[config.mk]
export PLATFORM = asap7
export DESIGN_NAME = sqrt_operand_queue_flat
export DESIGN_NICKNAME = d
export VERILOG_FILES = /design/src/rtl/sqrt_pkg.sv /design/src/rtl/sqrt_operand_queue_if.sv /design/src/rtl/sync_fifo.sv /design/src/rtl/sqrt_operand_queue.sv /design/src/flat_wrapper.sv
export SDC_FILE = /design/constraint.sdc
export NUM_CORES = 1
export LEC_CHECK = 0
export BUFFER_PORTS_ARGS = -buffer_cell BUFx4_ASAP7_75t_R
export CAP_MARGIN = 30
export CORE_UTILIZATION = 54
export CORNER = BC
export CTS_BUF_LIST = BUFx8_ASAP7_75t_R
export CTS_CLUSTER_DIAMETER = 8
export DETAILED_ROUTE_END_ITERATION = 7
export GPL_TIMING_DRIVEN = 0
export PLACE_DENSITY = 0.78
export RECOVER_POWER = 25
export SKIP_CTS_REPAIR_TIMING = 1
export SLEW_MARGIN = 25
export SYNTH_ARGS = -nofsm -noshare
export SYNTH_HDL_FRONTEND = slang
export SYNTH_SLANG_ARGS = --single-unit
[constraint.sdc]
# times in ps, capacitances in fF
create_clock -name clk -period 389 [get_ports clk]
set_input_delay 38.9 -clock clk [delete_from_list [all_inputs] [get_ports clk]]
set_output_delay 38.9 -clock clk [all_outputs]
set_load 2 [all_outputs]
[src/rtl/sqrt_pkg.sv]
// Shared constants, helpers and payload types for the square root operand path.
package sqrt_pkg;

    localparam int unsigned DEFAULT_DATA_WIDTH = 32;

    // Phase value after reset; the core's second post-reset IDLE cycle lines up with phase 0.
    localparam int unsigned PHASE_RESET = 1;

    function automatic int unsigned ITERATIONS_F(input int unsigned data_width);
        return data_width / 2;
    endfunction

    function automatic int unsigned PERIOD_F(input int unsigned data_width);
        return ITERATIONS_F(data_width) + 2;
    endfunction

    typedef struct packed {
        logic                          valid;
        logic [DEFAULT_DATA_WIDTH-1:0] radicand;
    } handshake_t;

endpackage

[src/rtl/sqrt_operand_queue_if.sv]
// Producer-side handshake plus core-side issue signals of the operand queue.
interface sqrt_operand_queue_if #(
    parameter int unsigned DATA_WIDTH = 32,
    parameter int unsigned DEPTH      = 4
);
    localparam int unsigned CNT_W = $clog2(DEPTH) + 1;

    logic                  valid;
    logic [DATA_WIDTH-1:0] radicand;
    logic                  ready;
    logic [DATA_WIDTH-1:0] core_radicand;
    logic                  valid_entry;
    logic [CNT_W-1:0]      count;
    logic                  issue;

    modport master (
        output valid, radicand,
        input  ready, core_radicand, valid_entry, count, issue
    );

    modport slave (
        input  valid, radicand,
        output ready, core_radicand, valid_entry, count, issue
    );
endinterface

[src/rtl/sync_fifo.sv]
// Single-clock FIFO with occupancy counter; storage is cleared on reset.
module sync_fifo #(
    parameter int unsigned DEPTH      = 4,
    parameter int unsigned DATA_WIDTH = 32,
    localparam int unsigned PTR_W     = $clog2(DEPTH),
    localparam int unsigned CNT_W     = $clog2(DEPTH) + 1
) (
    input  logic                  clk,
    input  logic                  rst,
    input  logic                  push,
    input  logic                  pop,
    input  logic [DATA_WIDTH-1:0] wdata,
    output logic [DATA_WIDTH-1:0] rdata,
    output logic                  full,
    output logic                  empty,
    output logic [CNT_W-1:0]      count
);
    logic [DATA_WIDTH-1:0] mem [DEPTH];
    logic [PTR_W-1:0]      wr_ptr;
    logic [PTR_W-1:0]      rd_ptr;
    logic                  do_push;
    logic                  do_pop;

    assign full    = (count == CNT_W'(DEPTH));
    assign empty   = (count == '0);
    assign do_push = push && !full;
    assign do_pop  = pop && !empty;
    assign rdata   = mem[rd_ptr];

    // Pointers wrap naturally since DEPTH is a power of two.
    always_ff @(posedge clk or posedge rst) begin
        if (rst) begin
            for (int unsigned i = 0; i < DEPTH; i++) begin
                mem[i] <= '0;
            end
            wr_ptr <= '0;
            rd_ptr <= '0;
            count  <= '0;
        end else begin
            if (do_push) begin
                mem[wr_ptr] <= wdata;
                wr_ptr      <= wr_ptr + PTR_W'(1);
            end
            if (do_pop) begin
                rd_ptr <= rd_ptr + PTR_W'(1);
            end
            case ({do_push, do_pop})
                2'b10:   count <= count + CNT_W'(1);
                2'b01:   count <= count - CNT_W'(1);
                default: count <= count;
            endcase
        end
    end

endmodule

[src/rtl/sqrt_operand_queue.sv]
// Operand FIFO feeding the square root core, issuing only in the core's IDLE sampling cycle.
module sqrt_operand_queue
    import sqrt_pkg::*;
#(
    parameter int unsigned DATA_WIDTH = 32,
    parameter int unsigned DEPTH      = 4,
    parameter int unsigned ITERATIONS = ITERATIONS_F(DATA_WIDTH),
    parameter int unsigned PERIOD     = ITERATIONS + 2
) (
    input  logic                 clk,
    input  logic                 rst,
    input  logic                 clk_en,
    sqrt_operand_queue_if.slave  bus
);
    localparam int unsigned PHASE_W = $clog2(PERIOD);
    localparam int unsigned CNT_W   = $clog2(DEPTH) + 1;

    logic [PHASE_W-1:0]    phase_q;
    logic [PHASE_W-1:0]    phase_d;
    logic                  phase_zero;
    logic                  push;
    logic                  pop;
    logic                  full;
    logic                  empty;
    logic [CNT_W-1:0]      count;
    logic [DATA_WIDTH-1:0] head;

    assign phase_zero = (phase_q == '0);
    assign push       = clk_en && bus.valid && !full;
    assign pop        = clk_en && phase_zero && !empty;

    // Core samples head and valid_entry in the same cycle they are presented.
    assign bus.ready         = !full;
    assign bus.core_radicand = head;
    assign bus.valid_entry   = pop;
    assign bus.issue         = pop;
    assign bus.count         = count;

    // Phase mirrors the core's period and reloads whether or not data was issued.
    always_comb begin
        phase_d = phase_q;
        if (clk_en) begin
            phase_d = phase_zero ? PHASE_W'(PERIOD - 1) : phase_q - PHASE_W'(1);
        end
    end

    always_ff @(posedge clk or posedge rst) begin
        if (rst) begin
            phase_q <= PHASE_W'(PHASE_RESET);
        end else begin
            phase_q <= phase_d;
        end
    end

    sync_fifo #(
        .DEPTH      (DEPTH),
        .DATA_WIDTH (DATA_WIDTH)
    ) u_fifo (
        .clk   (clk),
        .rst   (rst),
        .push  (push),
        .pop   (pop),
        .wdata (bus.radicand),
        .rdata (head),
        .full  (full),
        .empty (empty),
        .count (count)
    );

endmodule

[src/flat_wrapper.sv]
// flat-port wrapper written by rule: the top's interface ports become plain ports
module sqrt_operand_queue_flat import sqrt_pkg::*;
#(
    parameter int unsigned DATA_WIDTH = 32,
    parameter int unsigned DEPTH      = 4,
    parameter int unsigned ITERATIONS = ITERATIONS_F(DATA_WIDTH),
    parameter int unsigned PERIOD     = ITERATIONS + 2
)
  (clk, rst, clk_en, bus_valid, bus_radicand, bus_ready, bus_core_radicand, bus_valid_entry, bus_count, bus_issue);
  sqrt_operand_queue_if #(.DATA_WIDTH(DATA_WIDTH), .DEPTH(DEPTH)) bus_i ();
  input  logic clk;
  input  logic rst;
  input  logic clk_en;
  input wire logic [$bits(bus_i.valid)-1:0] bus_valid;
  input wire logic [$bits(bus_i.radicand)-1:0] bus_radicand;
  output wire logic [$bits(bus_i.ready)-1:0] bus_ready;
  output wire logic [$bits(bus_i.core_radicand)-1:0] bus_core_radicand;
  output wire logic [$bits(bus_i.valid_entry)-1:0] bus_valid_entry;
  output wire logic [$bits(bus_i.count)-1:0] bus_count;
  output wire logic [$bits(bus_i.issue)-1:0] bus_issue;
  assign bus_i.valid = bus_valid;
  assign bus_i.radicand = bus_radicand;
  assign bus_ready = bus_i.ready;
  assign bus_core_radicand = bus_i.core_radicand;
  assign bus_valid_entry = bus_i.valid_entry;
  assign bus_count = bus_i.count;
  assign bus_issue = bus_i.issue;
  sqrt_operand_queue #(.DATA_WIDTH(DATA_WIDTH), .DEPTH(DEPTH), .ITERATIONS(ITERATIONS), .PERIOD(PERIOD)) u_core (.clk(clk), .rst(rst), .clk_en(clk_en), .bus(bus_i));
endmodule
* Word-level counts from Yosys, hierarchy flattened *
Cells that the tools add are included.

operators by class
  add/sub/neg operators = 5
  multipliers = 0
  divide/modulo/power cells = 0
  magnitude comparators = 3
  equality and inequality tests = 3
  shifts and indexed selects = 0
  multiplexer cells = 8
  bitwise gates (word level) = 2
  reduce and logical (&&, ||, !) cells = 12

operator list
  kind                                                                  number
  128-bit bitwise mux                                                   1
  32-bit two-way mux                                                    3
  32-bit binary-select mux with 2-bit select                            1
  32-bit demux with 2-bit select                                        1
  1-bit logical AND                                                     7
  3-bit greater-or-equal comparator, second input constant              2
  2-bit NOT with 3-bit output                                           2
  3-bit one-hot mux with 2 select lines                                 1
  5-bit logical NOT                                                     1
  5-bit two-way mux                                                     1
  5-bit by 1-bit subtractor with 5-bit output, second input constant    1
  2-bit by 1-bit adder with 2-bit output, second input constant         2
  3-bit by 1-bit adder with 3-bit output, second input constant         1
  3-bit == test, second input constant                                  1
  3-bit logical NOT                                                     1
  3-bit by 1-bit < comparator with 1-bit output, second input constant  1
  3-bit by 1-bit subtractor with 3-bit output, second input constant    1
  2-bit by 1-bit == test with 1-bit output, second input constant       1
  2-bit == test, second input constant                                  1
  1-bit logical NOT                                                     2
  2-bit nonzero test                                                    1

word-level totals
  register bits = 140
  latch bits = 0
  bits in writable memories = 0
  memory bits (read-only) = 0
  input port bits = 36
  output and inout port bits = 38
  word-level logic and storage cells = 41
  memories kept = 0

* Longest topological paths before layout *
Gate-level depths: netlist (run 1).

  depth after elaboration = 6
  gate-level depth with buffers = 7
  gate-level depth less buffers = 4

* Hierarchy *
A second synthesis (run 1) with hierarchy kept.

unflattened totals
  cell total of the unflattened synthesis = 739
  area total of the unflattened synthesis = 107.673 µm²

modules (own cells, without submodules)
  module              instances  cells an instance  area each (µm²)  seq. area each (µm²)
  sync_fifo           1          713                103.664          51.176
  sqrt_operand_queue  1          26                 4.010            1.895

* Least setup slack after synthesis (run 1) *
Ideal clock, no wire load.

  kind = register -> output
  from = register u_core.u_fifo.rd_ptr[0]
  to = output bus_core_radicand[17]
  data arrival time = 149.9 ps
  data required time = 350.1 ps
  slack = 200.2 ps
  stages on the path, launching flop included = 7
  path buffers = 3
  cells stage by stage = DFFASRHQNx1 BUFx2 BUFx2 BUFx2 NOR2x1 AO21x1 AO21x1

on the way
  cells in the longest elaborated chain, start to end = 4

RTL lines
  element                                                line                RTL
  from (decl)                                            sync_fifo.sv:20     logic [PTR_W-1:0] rd_ptr;
  from (signal assigned)                                 sync_fifo.sv:45     rd_ptr <= rd_ptr + PTR_W'(1);
  2-bit NOT with 3-bit output (not written as such)      sync_fifo.sv:28     assign rdata = mem[rd_ptr];
  32-bit binary-select mux with 2-bit select             sync_fifo.sv:28
  32-bit two-way mux (not written as such) (2 in a row)  sync_fifo.sv:28
  to (decl)                                              flat_wrapper.sv:17  output wire logic [$bits(bus_i.core_radicand)-1:0] bus_core_radicand;

Every way passes these cells. The select of a mux whose other input is x is not followed.

* Worst setup path in the final report (run 1) *
  from = register u_core.u_fifo.rd_ptr[0]
  to = output bus_core_radicand[14]

The elaborated chain is that of the path after synthesis.

==> results by group, run 1 <==
Final layout
  – Fin cells: 1,120
  – Share of layout cells above drive strength 1: 0.3484
  – Ant diodes: 0
  – Fillers: 1,070
  – Area delta synth->final: 19.51%
  – Commonest non-fill, non-tap cells in the layout: DFFASRHQNx1 (140), TIEHIx1 (140), AO21x1 (132), OA21x2 (131), INVx1 (104)
  – Nets: 1,039

Synthesis
  – Fraction of the yosys area taken by sequential cells: 0.4861
  – Synth cell types: 28
  – Flops & latches, synth: 140
  – Synth Instances: 770
  – Avg Cell Area, Syn: 0.1418 sq um
  – Synthesis warning total: 1
  – Mapped cell area: 109.2 sq um

Setup path
  – Worst path cell trace: BUFx2 > BUFx2 > BUFx2 > NOR2x1 > AO21x1 > AO21x1 > BUFx4
  – Worst path required time: 350 ps
  – Reg2reg end: u_core.u_fifo.mem[0]
  – Worst path max stage delay: 39 ps
  – WP data arrival: 235 ps
  – CP max stage cell: DFFASRHQNx1
  – Element type at the critical path start: register
  – CP max FO: 10
  – Crit. End Element: output port
  – Most used cell, CP: BUFx2
  – Reg2Reg Depth: 6
  – Critical path type: register to output port
  – Worst r2r src: u_core.u_fifo.count[1]
  – R2r setup slk: 193 ps

GRT
  – GRT Residual Overflow: 0
  – Largest net degree at the start of global routing: 57
  – First-pass GRT wire length: 3.740 mm
  – Vias in the first global route: 7,184
  – Gr usage total: 0.1129

Die
  – Top Ports: 74
  – Die width: 16.22 um
  – Num rows: 52
  – Die H: 16.22 um
  – Core Area: 198.6 sq um
  – Starting Density: 0.5496
  – Total die area: 263.0 sq um

Detailed routing
  – DRC: 0
  – Post-DR vias/cell: 7.156
  – Routed wire length: 2.406 mm
  – Iteration count of the initial detailed-routing pass: 4
  – Routed Antenna Nets: 0
  – Post-detailed-route wirelength per cell: 2.148 um
  – Vias: 8,015
  – DRT iter0 DRCs: 245

Clock network
  – CTS Sinks: 140
  – Worst-path clk slew: 13 ps
  – Worst skew pair latency: 48 ps
  – TritonCTS clock tree: done
  – Root Driver: BUFx8
  – # H-tree levels: 4
  – Clk buf depth: 2
  – CTS buffer count: 17

Timing
  – Setup TNS: 0 ps
  – Final hold violation count: 0
  – Tmin final: 273.7 ps
  – Clock Skew: 3.303 ps
  – Final setup viols: 0
  – Slew at the pin closest to its max-slew limit: 246.0 ps
  – Slew Viols, Final: 0
  – Slew HR: 0.2311
  – Final hold slack: 10.99 ps
  – Achievable Freq: 3653 MHz
  – RSZ-0062 raised after global routing: no
  – Period utilization: 0.7037

Power and ir drop
  – Pwr Density: 26,590 nW/um^2
  – Maximum vdd drop: 6.227 mV
  – Lkg Pwr: 63.35 nW

Hold path
  – Min-Delay Path Class: input port to register
  – HP Start: bus_radicand[25]
  – End of the worst hold path: u_core.u_fifo.mem[89]
  – WHS Path Cells: 2

Place
  – Port bufs: 73
  – Placed Cells incl. Taps: 1,088
  – Routability cong.: 0.5539
  – Post-DP HPWL: 1.640 mm

Outcome
  – Status: finished, final reports clean

Run
  – Max-cap violations: 0
cell families (layout without fill, tap and decap cells):
| kind of cell | Yosys count | after routing | synth area share |
|---|---|---|---|
| flip-flops | 140 | 140 | 0.4861 |
| buffers and inverters | 168 | 275 | 0.09749 |
| XOR/XNOR | 8 | 8 | 0.01175 |
| other | 1 | 140 | 0.0004006 |
| AO/OA/AOI/OAI | 333 | 333 | 0.3044 |
| AND/OR/NAND/NOR | 120 | 120 | 0.09989 |
routing by layer:
metal / wire (um) / GRT usage / part of all wire
M2: 856 / 0.2752 / 0.36
M3: 1188 / 0.2217 / 0.49
M4: 313 / 0.03436 / 0.13
M5: 47 / 0.02405 / 0.020
M6: 0 / 0 / 0
M7: 0 / 0 / 0
through the flow:
step	area (sq um)	utilization	setup slack (ps)	total power [W]
finish	130.5	0.6569	115.3	0.003469
floorplan	115.3	-	165.4	0.002585
global route	130.5	0.6569	106.1	0.003575
CTS	131.0	0.6596	114.7	0.003471
global placement	125.8	0.6331	89.47	0.002987
detailed placement	126.4	0.6365	168.5	0.002998
sequential cells by signal, indices dropped and copies added (netlist names):
register	count
u_core.u_fifo.mem	128
u_core.phase_q	5
u_core.u_fifo.count	3
u_core.u_fifo.rd_ptr	2
u_core.u_fifo.wr_ptr	2
critical path: cells and delay by family (launching register included):
| kind | cells | cell delay, ps |
|---|---|---|
| AOI/OAI and AO/OA | 2 | 32 |
| buffers and inverters | 4 | 95 |
| DFF | 1 | 39 |
| and+or+nand+nor | 1 | 14 |
cell type report:
class	count	area (sq um)	share of cell area
Buffer	63	6.007	0.04604
Clock buffer	22	3.849	0.02950
Clock inverter	10	0.7436	0.005699
Inverter	105	4.636	0.03553
Multi-Input combinational cell	461	45.42	0.3481
Sequential cell	140	53.07	0.4068
Tap cell	104	3.033	0.02324
Tie cell	140	6.124	0.04693
Timing Repair Buffer	75	7.596	0.05822
power breakdown:
part,internal [W],switching (W),total (W)
Sequential,0.000974,0.000172,0.00115
Clock,0.000266,0.000211,0.000478
Combinational,0.00101,0.000840,0.00185
cells in the mapped netlist:
library cell | n | area (sq um)
AND2x4 | 1 | 0.1458
NOR2x1 | 35 | 3.062
AOI21x1 | 1 | 0.1166
OA211x2 | 35 | 4.082
OAI21x1 | 32 | 3.732
AND5x2 | 1 | 0.2916
AND4x1 | 1 | 0.1021
TIEHIx1 | 1 | 0.04374
AO211x2 | 1 | 0.2333
NAND3x1 | 1 | 0.1604
BUFx8 | 3 | 0.5249
AO21x1 | 132 | 11.55
BUFx4f | 3 | 0.3499
XNOR2x2 | 8 | 1.283
DFFASRHQNx1 | 140 | 53.07
OA21x2 | 131 | 13.37
INVx1 | 104 | 4.549
INVx4 | 1 | 0.08748
AND3x1 | 4 | 0.3499
AO221x1 | 1 | 0.1458
BUFx6f | 7 | 1.021
BUFx5 | 4 | 0.4666
OR3x1 | 33 | 2.887
BUFx3 | 20 | 1.750
NAND2x2 | 1 | 0.1458
NAND2x1 | 38 | 3.324
AND2x2 | 5 | 0.4374
BUFx2 | 26 | 1.895
how the worst max path moves through the flow:
stage	start	to	slack, ps	cells after the start
after floorplan	rst	u_core.phase_q[0]	165	1
after CTS	u_core.u_fifo.rd_ptr[0]	bus_core_radicand[14]	115	7
final	u_core.u_fifo.rd_ptr[0]	bus_core_radicand[14]	115	7
after global placement	rst	u_core.phase_q[0]	89	2
after detailed placement	u_core.u_fifo.rd_ptr[0]	bus_core_radicand[14]	168	7
after global routing	u_core.u_fifo.rd_ptr[0]	bus_core_radicand[14]	106	7
(Power assumes the default switching activity.)
==> run 2: changes to the inputs <==
clock period = 240 ps   (was 389 ps; I/O delays follow)
==> run 2 against run 1 <==
- design area grew 3.2%
- register-to-register slack worse by 150 ps
- sequential cell count is the same
- hold slack worse by 3.3 ps
- die area stayed put
- clock skew is 0.16 ps lower
- power increased by 65%
- critical path depth decreased by 1
- critical endpoint is now bus_core_radicand[18]
==> results by group, run 2 (same netlist as run 1, synthesis figures left out) <==
Outcome
  – Status: finished, final reports clean

Timing
  – Final hold slack: 7.673 ps
  – Slew Viols, Final: 0
  – Period utilization: 0.9794
  – Tmin final: 235.1 ps
  – Final hold violation count: 0
  – Final setup viols: 0
  – Setup TNS: 0 ps
  – RSZ-0062 raised after global routing: yes
  – Slew at the pin closest to its max-slew limit: 258.7 ps
  – Clock Skew: 3.138 ps
  – Achievable Freq: 4254 MHz
  – Slew HR: 0.1917

Die
  – Starting Density: 0.5496
  – Die H: 16.22 um
  – Num rows: 52
  – Total die area: 263.0 sq um
  – Top Ports: 74
  – Die width: 16.22 um
  – Core Area: 198.6 sq um

Final layout
  – Fillers: 1,055
  – Nets: 1,081
  – Ant diodes: 0
  – Share of layout cells above drive strength 1: 0.3762
  – Commonest non-fill, non-tap cells in the layout: DFFASRHQNx1 (140), TIEHIx1 (140), AO21x1 (132), OA21x2 (131), INVx1 (103)
  – Area delta synth->final: 23.36%
  – Largest regs: u_core.u_fifo.mem: 128 flops, u_core.phase_q: 5 flops, u_core.u_fifo.count: 3 flops
  – Final instance area: 134.7 sq um
  – Max reg flops: 128
  – Most flops, register: u_core.u_fifo.mem

Clock network
  – CTS buffer count: 17
  – Clk buf depth: 2
  – Root Driver: BUFx8
  – CTS Sinks: 140
  – Worst skew pair latency: 48 ps
  – # H-tree levels: 4
  – Worst-path clk slew: 13 ps
  – TritonCTS clock tree: done

Place
  – Post-DP HPWL: 1.640 mm
  – Routability cong.: 0.5539
  – Placed instance area: 126.4 sq um
  – Port bufs: 73

Setup path
  – Crit path from: u_core.u_fifo.rd_ptr[0]
  – WP buf/inv: 4
  – Worst path required time: 216 ps
  – WP data arrival: 211 ps
  – CP Capture Point: bus_core_radicand[18]
  – Worst path cell trace: BUFx3 > BUFx3 > BUFx3 > OA211x2 > AO21x1 > BUFx4
  – Worst r2r src: u_core.u_fifo.count[1]
  – Worst path top cell family by delay: buffers and inverters
  – Critical path type: register to output port
  – Reg2Reg Depth: 6
  – Levels on crit path: 6
  – R2r setup slk: 45 ps
  – CP max FO: 10
  – Worst path max stage delay: 40 ps
  – Most used cell, CP: BUFx3
  – Reg2reg end: u_core.u_fifo.mem[0]
  – Crit. End Element: output port
  – Element type at the critical path start: register
  – CP max stage cell: DFFASRHQNx1

GRT
  – Largest net degree at the start of global routing: 57
  – Gr usage total: 0.1129
  – GRT Residual Overflow: 0
  – Vias in the first global route: 7,184
  – First-pass GRT wire length: 3.740 mm

Detailed routing
  – DRC: 0
  – Post-DR vias/cell: 7.073
  – DRT iter0 DRCs: 226
  – Post-detailed-route wirelength per cell: 2.105 um
  – Vias: 8,219
  – Routed wire length: 2.446 mm
  – Routed Antenna Nets: 0
  – Iteration count of the initial detailed-routing pass: 4

Hold path
  – Min-Delay Path Class: input port to register

Power and ir drop
  – Maximum vdd drop: 10.13 mV
  – Lkg Pwr: 66.53 nW
  – Pwr Density: 42,570 nW/um^2

Run
  – Max-cap violations: 0
run 2: cell types whose count changed in the layout (fill, tap and decap cells not counted), sizes merged:
cell / before / now
BUF: 160 / 202
run 2: routing by layer:
layer | up-vias | track usage | wire length, um | share of wire
M2 | 4533 | 0.2752 | 874 | 0.36
M4 | 61 | 0.03436 | 319 | 0.13
M7 | - | 0 | 0 | 0
M1 | 2976 | - | - | -
M5 | 0 | 0.02405 | 50 | 0.020
M6 | 0 | 0 | 0 | 0
M3 | 649 | 0.2217 | 1202 | 0.49
run 2: worst min path at each step:
stage | from | to | slack, ps | cells after the start
global placement | bus_radicand[5] | u_core.u_fifo.mem[69] | 48 | 2
floorplan | bus_radicand[4] | u_core.u_fifo.mem[100] | 29 | 1
global route | bus_radicand[26] | u_core.u_fifo.mem[122] | 7 | 3
detailed placement | rst | u_core.u_fifo.mem[76] | 44 | 2
CTS | rst | u_core.u_fifo.mem[76] | -7 | 2
finish | bus_radicand[25] | u_core.u_fifo.mem[89] | 8 | 3
run 2: cell type report:
| type | instances | area (sq um) | area share |
|---|---|---|---|
| multi-input cells | 461 | 45.48 | 0.3377 |
| well taps | 104 | 3.033 | 0.02252 |
| flip-flops and latches | 140 | 53.07 | 0.3941 |
| plain buffers | 63 | 6.648 | 0.04937 |
| inverters | 105 | 4.651 | 0.03454 |
| clock inverters | 10 | 0.7436 | 0.005521 |
| tie cells | 140 | 6.124 | 0.04547 |
| clock buffers | 22 | 3.849 | 0.02858 |
| repair buffers | 117 | 11.08 | 0.08228 |
run 2: stage by stage:
step | utilization | power [W] | setup slack (ps) | std cells
floorplan | - | 0.004191 | 31.35 | 909
global placement | 0.6331 | 0.004841 | -44.63 | 1086
detailed placement | 0.6365 | 0.004859 | 34.38 | 1088
CTS | 0.6596 | 0.005625 | -19.35 | 1120
global route | 0.6780 | 0.005906 | -0.7310 | 1162
finish | 0.6780 | 0.005732 | 4.934 | 1162
run 2: tightest hold or removal path, delay by kind of cell:
family,cells,cell delay [ps]
buf+inv,2,29
compound gates,1,16
run 2: where the power goes:
part           switching, W  internal, W
combinational       0.00139      0.00171
sequential         0.000273      0.00158
clock              0.000342     0.000431
total               0.00201      0.00372
